--- config.mk ---
export PLATFORM = asap7
export DESIGN_NAME = fifo_rd_burst_framer
export DESIGN_NICKNAME = d
export VERILOG_FILES = /design/src/rtl/fifo_rd_burst_framer.sv
export SDC_FILE = /design/constraint.sdc
export NUM_CORES = 1
export LEC_CHECK = 0
export BUFFER_PORTS_ARGS = -buffer_cell BUFx4_ASAP7_75t_R
export CAP_MARGIN = 20
export CORE_MARGIN = 1.2
export CORE_UTILIZATION = 35
export CORNER = BC
export DETAILED_ROUTE_END_ITERATION = 10
export PLACE_DENSITY_LB_ADDON = 0.12
export SYNTH_ARGS = -nofsm -noshare
export SYNTH_HDL_FRONTEND = slang
export SYNTH_SLANG_ARGS = --single-unit
--- constraint.sdc ---
# times in ps, capacitances in fF
create_clock -name r_clk -period 620 [get_ports r_clk]
set_clock_uncertainty 15 [all_clocks]
set_input_delay 186 -clock r_clk [delete_from_list [all_inputs] [get_ports r_clk]]
set_output_delay 186 -clock r_clk [all_outputs]
set_load 10 [all_outputs]
--- src/rtl/fifo_rd_burst_framer.sv ---
// fifo_rd_burst_framer: read side of the async FIFO in the r_clk domain.
// Prefetches FIFO words under a credit limit and absorbs the read latency in a
// small circular buffer. Re-emits the words as a valid/ready stream framed into
// BURST_LEN-beat bursts. A partial burst is closed after HOLD_CYCLES dry cycles.
module fifo_rd_burst_framer #(
    parameter int unsigned DATA_WIDTH  = 32,
    parameter int unsigned RD_LAT      = 2,
    parameter int unsigned SKID_DEPTH  = 4,
    parameter int unsigned BURST_LEN   = 16,
    parameter int unsigned HOLD_CYCLES = 64
) (
    input  logic                  r_clk,
    input  logic                  rrst,
    input  logic                  fifo_empty,
    input  logic [DATA_WIDTH-1:0] fifo_data,
    output logic                  rd_req,
    output logic [DATA_WIDTH-1:0] m_data,
    output logic                  m_valid,
    output logic                  m_last,
    input  logic                  m_ready,
    output logic                  burst_done,
    output logic                  busy
);

    localparam int unsigned PTR_W  = (SKID_DEPTH > 1) ? $clog2(SKID_DEPTH) : 1;
    localparam int unsigned OCC_W  = $clog2(SKID_DEPTH + 1);
    localparam int unsigned INF_W  = $clog2(RD_LAT + 1);
    localparam int unsigned CRD_W  = $clog2(SKID_DEPTH + RD_LAT + 1);
    localparam int unsigned BEAT_W = $clog2(BURST_LEN);
    localparam int unsigned TMR_W  = (HOLD_CYCLES > 1) ? $clog2(HOLD_CYCLES) : 1;

    // Elaboration-time parameter sanity checks
    if (SKID_DEPTH < RD_LAT + 1) begin : g_chk_depth
        $error("SKID_DEPTH must be at least RD_LAT+1");
    end
    if (RD_LAT < 1 || RD_LAT > 4) begin : g_chk_lat
        $error("RD_LAT must be in 1..4");
    end
    if (BURST_LEN < 2 || BURST_LEN > 256) begin : g_chk_burst
        $error("BURST_LEN must be in 2..256");
    end
    if (HOLD_CYCLES < 1 || HOLD_CYCLES > 65535) begin : g_chk_hold
        $error("HOLD_CYCLES must be in 1..65535");
    end

    typedef enum logic [1:0] {
        ST_IDLE,
        ST_STREAM,
        ST_HOLD,
        ST_FLUSH
    } state_t;

    state_t                r_state;
    logic                  r_run;
    logic [RD_LAT-1:0]     r_pipe;
    logic [DATA_WIDTH-1:0] r_mem [SKID_DEPTH];
    logic [PTR_W-1:0]      r_wr_ptr;
    logic [PTR_W-1:0]      r_rd_ptr;
    logic [OCC_W-1:0]      r_occ;
    logic [BEAT_W-1:0]     r_beat_cnt;
    logic [TMR_W-1:0]      r_timer;
    logic                  r_burst_done;

    logic [INF_W-1:0]      w_inflight;
    logic                  w_wr;
    logic                  w_beat_last;
    logic                  w_sole;
    logic                  w_present;
    logic                  w_last;
    logic                  w_xfer;
    logic [OCC_W-1:0]      w_occ_nxt;
    logic                  w_credit;

    // Count reads in flight from the latency pipe
    always_comb begin
        w_inflight = '0;
        for (int unsigned i = 0; i < RD_LAT; i++) begin
            w_inflight = w_inflight + INF_W'(r_pipe[i]);
        end
    end

    // Head-of-buffer presentation and framing decisions
    always_comb begin
        w_wr        = r_pipe[RD_LAT-1];
        w_beat_last = (r_beat_cnt == BEAT_W'(BURST_LEN - 1));
        w_sole      = (r_occ == OCC_W'(1)) && (w_inflight == '0) && fifo_empty && !w_beat_last;
        w_present   = 1'b0;
        w_last      = 1'b0;
        case (r_state)
            ST_STREAM: begin
                w_present = (r_occ != '0) && !w_sole;
                w_last    = w_present && w_beat_last;
            end
            ST_FLUSH: begin
                w_present = (r_occ != '0);
                w_last    = w_present;
            end
            default: begin
                w_present = 1'b0;
                w_last    = 1'b0;
            end
        endcase
        w_xfer    = w_present && m_ready;
        w_occ_nxt = r_occ + OCC_W'(w_wr) - OCC_W'(w_xfer);
        w_credit  = (CRD_W'(r_occ) + CRD_W'(w_inflight)) < CRD_W'(SKID_DEPTH);
    end

    // Reads are gated off until the first clock after reset release
    assign rd_req     = r_run && !fifo_empty && w_credit;
    assign m_valid    = w_present;
    assign m_last     = w_last;
    assign m_data     = w_present ? r_mem[r_rd_ptr] : '0;
    assign burst_done = r_burst_done;
    assign busy       = (r_occ != '0) || (w_inflight != '0) || (r_beat_cnt != '0) ||
                        (r_state != ST_IDLE);

    // Read-enable, latency pipe, pointers and occupancy
    always_ff @(posedge r_clk or negedge rrst) begin
        if (!rrst) begin
            r_run    <= 1'b0;
            r_pipe   <= '0;
            r_wr_ptr <= '0;
            r_rd_ptr <= '0;
            r_occ    <= '0;
        end else begin
            r_run  <= 1'b1;
            r_pipe <= RD_LAT'({r_pipe, rd_req});
            if (w_wr) begin
                r_wr_ptr <= (r_wr_ptr == PTR_W'(SKID_DEPTH - 1)) ? '0 : r_wr_ptr + PTR_W'(1);
            end
            if (w_xfer) begin
                r_rd_ptr <= (r_rd_ptr == PTR_W'(SKID_DEPTH - 1)) ? '0 : r_rd_ptr + PTR_W'(1);
            end
            r_occ <= w_occ_nxt;
        end
    end

    // Buffer storage; contents are don't-care until written
    always_ff @(posedge r_clk) begin
        if (w_wr) begin
            r_mem[r_wr_ptr] <= fifo_data;
        end
    end

    // Framing FSM with beat counter, hold timer and burst_done pulse
    always_ff @(posedge r_clk or negedge rrst) begin
        if (!rrst) begin
            r_state      <= ST_IDLE;
            r_beat_cnt   <= '0;
            r_timer      <= '0;
            r_burst_done <= 1'b0;
        end else begin
            r_burst_done <= w_xfer && w_last;
            case (r_state)
                ST_IDLE: begin
                    if (r_occ != '0) begin
                        r_state <= ST_STREAM;
                    end
                end
                ST_STREAM: begin
                    if (w_xfer) begin
                        if (w_beat_last) begin
                            r_beat_cnt <= '0;
                            if (w_occ_nxt == '0) begin
                                r_state <= ST_IDLE;
                            end
                        end else begin
                            r_beat_cnt <= r_beat_cnt + BEAT_W'(1);
                        end
                    end else if (w_sole) begin
                        r_timer <= '0;
                        r_state <= ST_HOLD;
                    end
                end
                ST_HOLD: begin
                    if (!fifo_empty || (w_inflight != '0)) begin
                        r_timer <= '0;
                        r_state <= ST_STREAM;
                    end else if (r_timer == TMR_W'(HOLD_CYCLES - 1)) begin
                        r_state <= ST_FLUSH;
                    end else begin
                        r_timer <= r_timer + TMR_W'(1);
                    end
                end
                ST_FLUSH: begin
                    if (w_xfer) begin
                        r_beat_cnt <= '0;
                        r_state    <= ST_IDLE;
                    end
                end
                default: begin
                    r_state <= ST_IDLE;
                end
            endcase
        end
    end

    // The credit limit must keep the buffer from ever overflowing
    a_no_overflow: assert property (@(posedge r_clk) disable iff (!rrst)
        !(w_wr && !w_xfer && (r_occ == OCC_W'(SKID_DEPTH))));

endmodule

# Word-level counts from Yosys, hierarchy flattened
# Memories as Yosys holds them, arrays and structs flattened.
# Cells that the tools add are included.
# op_classes
addsub	8
n_lt_le_gt_ge	1
eq_ne	18
n_mux	25
reduce_logical	28
# op_table
cell	n
$mux 32	1
$mux 6	4
$mux 2	10
$ne 3x3->1 const B	5
$mux 4	3
$pmux 6 s2	1
$ne 2x2->1 const B	5
$logic_and 1x1->1	9
$eq 2x2->1 const B	4
$pmux 2 s4	1
$pmux 4 s2	1
$reduce_bool 2->1	4
$add 6x1->6 const B	1
$eq 6x6->1 const B	1
$reduce_and 6->1	1
$add 2x1->2 const B	2
$add 4x1->4 const B	1
$eq 4x4->1 const B	1
$logic_not 2->1	2
$logic_or 1x1->1	4
$pmux 1 s2	2
$reduce_and 4->1	1
$reduce_bool 4->1	1
$add 3x1->3	1
other kinds (11)	14
# word_totals
register_bits	23
ramBits	128
input_bits	36
output_inout_bits	37
word_cells	90
memories	1
# mem_list
name	depth	word_bits	read_ports	rd_clocked_by_memory_dff	write_ports	line_no	text
r_mem	4	32	1	0	1	56	logic [DATA_WIDTH-1:0] r_mem [SKID_DEPTH];

# Longest topological paths before layout
# depth
word_depth	15
depth_mapped	14
ltp_nobuf	12

# Least setup slack after synthesis
# No wires, ideal clock.
# synth_timing
path_type	input-to-output
startpoint	in fifo_empty
endpoint	out m_data[22]
arrival_time_ps	352.3
required_ps	419.0
slack_ps	66.7
stages	5
n_path_buf	1
cell_sequence	AND3x1 AND5x2 AOI211x1 BUFx2 OA21x2
# synth_between
elab_chain_cells	6
# synth_rtl
element	line_no	text
start: declaration	14	input logic fifo_empty,
$logic_and 1x1->1 (2 in series)	86	w_sole = (r_occ == OCC_W'(1)) && (w_inflight == '0) && fifo_empty && !w_beat_last;
$logic_not 1->1	91	w_present = (r_occ != '0) && !w_sole;
$logic_and 1x1->1	91	
$pmux 1 s2	89	case (r_state)
via m_valid	18	output logic m_valid,
$mux 32	112	assign m_data = w_present ? r_mem[r_rd_ptr] : '0;
end: declaration	17	output logic [DATA_WIDTH-1:0] m_data,
# The timed path passes the listed nets, and every way through them passes these cells.

# Worst setup path after layout
# layout_timing
startpoint	in fifo_empty
endpoint	out m_data[16]
# layout_between
elab_chain_cells	6
# layout_rtl
element	line_no
$logic_and 1x1->1 (2 in series)	86
$logic_not 1->1	91
$logic_and 1x1->1	91
$pmux 1 s2	89
$mux 32	112
# Every way passes these cells.

==> results.cfg <==
[power_and_ir_drop]
switchingPower_mw = 0.944
ir_drop_mv = 6.09
power_density_mw_per_mm2 = 20600
power_frac_seq_pct = 34.1
power_frac_comb_pct = 51.4
p_int_mw = 1.45
switching_share_pct = 39.4
p_leak_nw = 67.8
power_frac_clock_pct = 14.5

[timing]
fmax_mhz = 1730
fin_tns_setup_ps = 0
setup_viol = 0
worst_hold_slack_ps = 24.9
slew_headroom_pct = 28.6
slew_viol_final = 0
hold_violations = 0
period_needed_ps = 577
rsz0062_at_grt = false
fin_crit_sh_pct = 93.0
tightestPinTransition_ps = 228

[floorplanning]
core_um2 = 286
die_h_um = 19.5
die_area_um2 = 381
rows = 62
die_w_um = 19.5
initial_core_util_pct = 35.9
ios = 73

[worst_setup_path]
max_stage_delay_ps = 39
critPathArrivalTime_ps = 376
cp_num_buf_inv = 3
critPathSlowestCell = AND5x2
path_common_cell = BUFx4
critical_path_class = input pin to output pin
start_kind = input pin
cp.required_ps = 419
cp_max_fo = 20
cp_cell_sequence = BUFx4, AND3x1, AND5x2, AOI211x1, BUFx3, OA21x2, BUFx4
cp-end-kind = output pin
path_delay_family = buffers and inverters

[clock_tree]
htreeDepth = 4
clk_latency_ps = 64
ctsHoldBuffers = 0
cts_buffers = 17
clock_sinks = 151
postCtsSetupRepairBufs = 0
clock-root-buffer = BUFx4
cts_resized = 0
cts_tree = done
clock_path_buffers = 2
cts.reportedPaths.clkPinSlew_ps = 12

[hold_path]
hold_class = flip-flop to flip-flop

[final_layout]
layout_common_cells = AO21x1 (133), NOR2x1 (133), DFFHQNx1 (128)
area_growth_syn_to_layout_pct = 13.5
fin_nets = 900
n_antenna_cell = 0
drive_above_1_share_pct = 27.7

[synth]
synth_seq_cells = 151
seq_area_frac_synth_pct = 44.9
ys_types = 28
avgSynthCellArea_um2 = 0.128
netlist_instances = 798
ys_warn_count = 1
synth_area_um2 = 102

[grt]
grt_max_degree = 97
grt_pass1_wl_mm = 3.19
grt_util_m4_pct = 1.99
grt_most_used_layer = M2
gr-total-overflow = 0
grt_use_total_pct = 6.41
m2_usage_pct = 14.5
m3_usage_pct = 13.1
grt_pass1_vias = 6471

[placed_design]
port_buffers = 72
place_congestion = 0.539
dpl.hpwl_mm = 1.26

[run_status]
status = complete, no violations

[route]
drt-total-wl_mm = 2.01
num_vias = 6795
drt_iter0_drc = 175
antenna_left = 0
dr.pass1.iters = 3
viasPerCell = 6.80
drc = 0
wl_per_cell_um = 2.01

[run]
drv_cap = 0
## per-stage QoR
| stage | power (mW) | setup WS, ps | std cells | cell area, µm² | util, % |
|---|---|---|---|---|---|
| after global routing | 2.47 | 37.8 | 1000 | 116 | 40.7 |
| after global placement | 2.05 | 50.0 | 968 | 111 | 38.9 |
| after floorplan | 1.85 | 66.7 | 821 | 104 | - |
| final | 2.40 | 43.4 | 1000 | 116 | 40.7 |
| after detailed placement | 2.06 | 49.4 | 968 | 111 | 38.9 |
| after CTS | 2.41 | 49.3 | 1000 | 116 | 40.7 |
## synthesized netlist by cell type, drive strengths merged
cell type	count	area share [%]
AO21	133	11
NOR2	133	11
DFFHQN	128	36
INV	84	3.6
NAND2	70	6.0
OA211	64	7.3
BUF	55	3.9
OA21	46	4.6
DFFASRHQN	23	8.5
AND3	11	0.94
OR3	8	0.68
XNOR2	7	1.1
AOI21	5	0.57
AND2	4	0.34
OAI21	4	0.46
OR2	4	0.34
OR4	4	0.40
AND4	3	0.30
AO221	2	0.28
AOI211	2	0.34
XOR2	2	0.31
AND5	1	0.28
AOI22	1	0.14
FA	1	0.20
MAJ	1	0.13
NOR3	1	0.16
TIEHI	1	0.043
## state kept, by name, indices dropped and copies added, names as in the netlist
register    cells
r_mem         128
r_timer         6
r_beat_cnt      4
r_occ           3
r_pipe          2
r_rd_ptr        2
r_state         2
r_wr_ptr        2
burst_done      1
r_run           1
## path summary, 6_finish.rpt
| kind | start | to | depth (start not counted) | slack [ps] |
|---|---|---|---|---|
| worst max-delay path | fifo_empty | m_data[16] | 7 | 43 |
| worst min-delay path | r_pipe[0] | r_pipe[1] | 1 | 25 |
| worst max register to register | r_pipe[1] | r_state[1] | 12 | 219 |
| worst min register to register | r_pipe[0] | r_pipe[1] | 1 | 25 |
| max in group asynchronous | rrst | r_state[1] | 1 | 456 |
| min in group asynchronous | rrst | r_wr_ptr[1] | 1 | 114 |
## kinds of logic (layout without fill, tap and decap cells)
kind of cell,Yosys count,count (layout),share of synthesized area (%)
adders and majority gates,2,2,0.327
AOI/OAI and AO/OA,257,257,25.0
buffers and inverters,139,194,7.52
and+or+nand+nor,239,239,20.8
xor gates and xnor gates,9,9,1.41
DFF,151,151,44.9
other,1,24,0.0427
## layout make-up
cell class / count / area, µm²
Fill cell: 1351 / 169
Multi-Input combinational cell: 507 / 48.8
Inverter: 84 / 3.67
Timing Repair Buffer: 78 / 7.93
Tap cell: 124 / 3.62
Clock inverter: 9 / 1.01
Clock buffer: 23 / 4.21
Sequential cell: 151 / 46.0
Tie cell: 24 / 1.05
## routing by layer
metal	share of wire [%]	vias up	wire, µm
M3	49	226	981
M1	-	2735	-
M6	0	0	0
M4	5.2	57	105
M5	2.5	0	50
M7	0	-	0
M2	43	3777	875
## power groups by stage
stage	clock network, mW	registers (mW)	logic, mW
6_report	0.347	0.818	1.23
2_1_floorplan	0	0.812	1.04
5_1_grt	0.364	0.829	1.28
3_5_place_dp	0	0.830	1.23
3_3_place_gp	0	0.826	1.22
4_1_cts	0.352	0.819	1.24
Note: power is estimated with default switching activity, not from simulation.
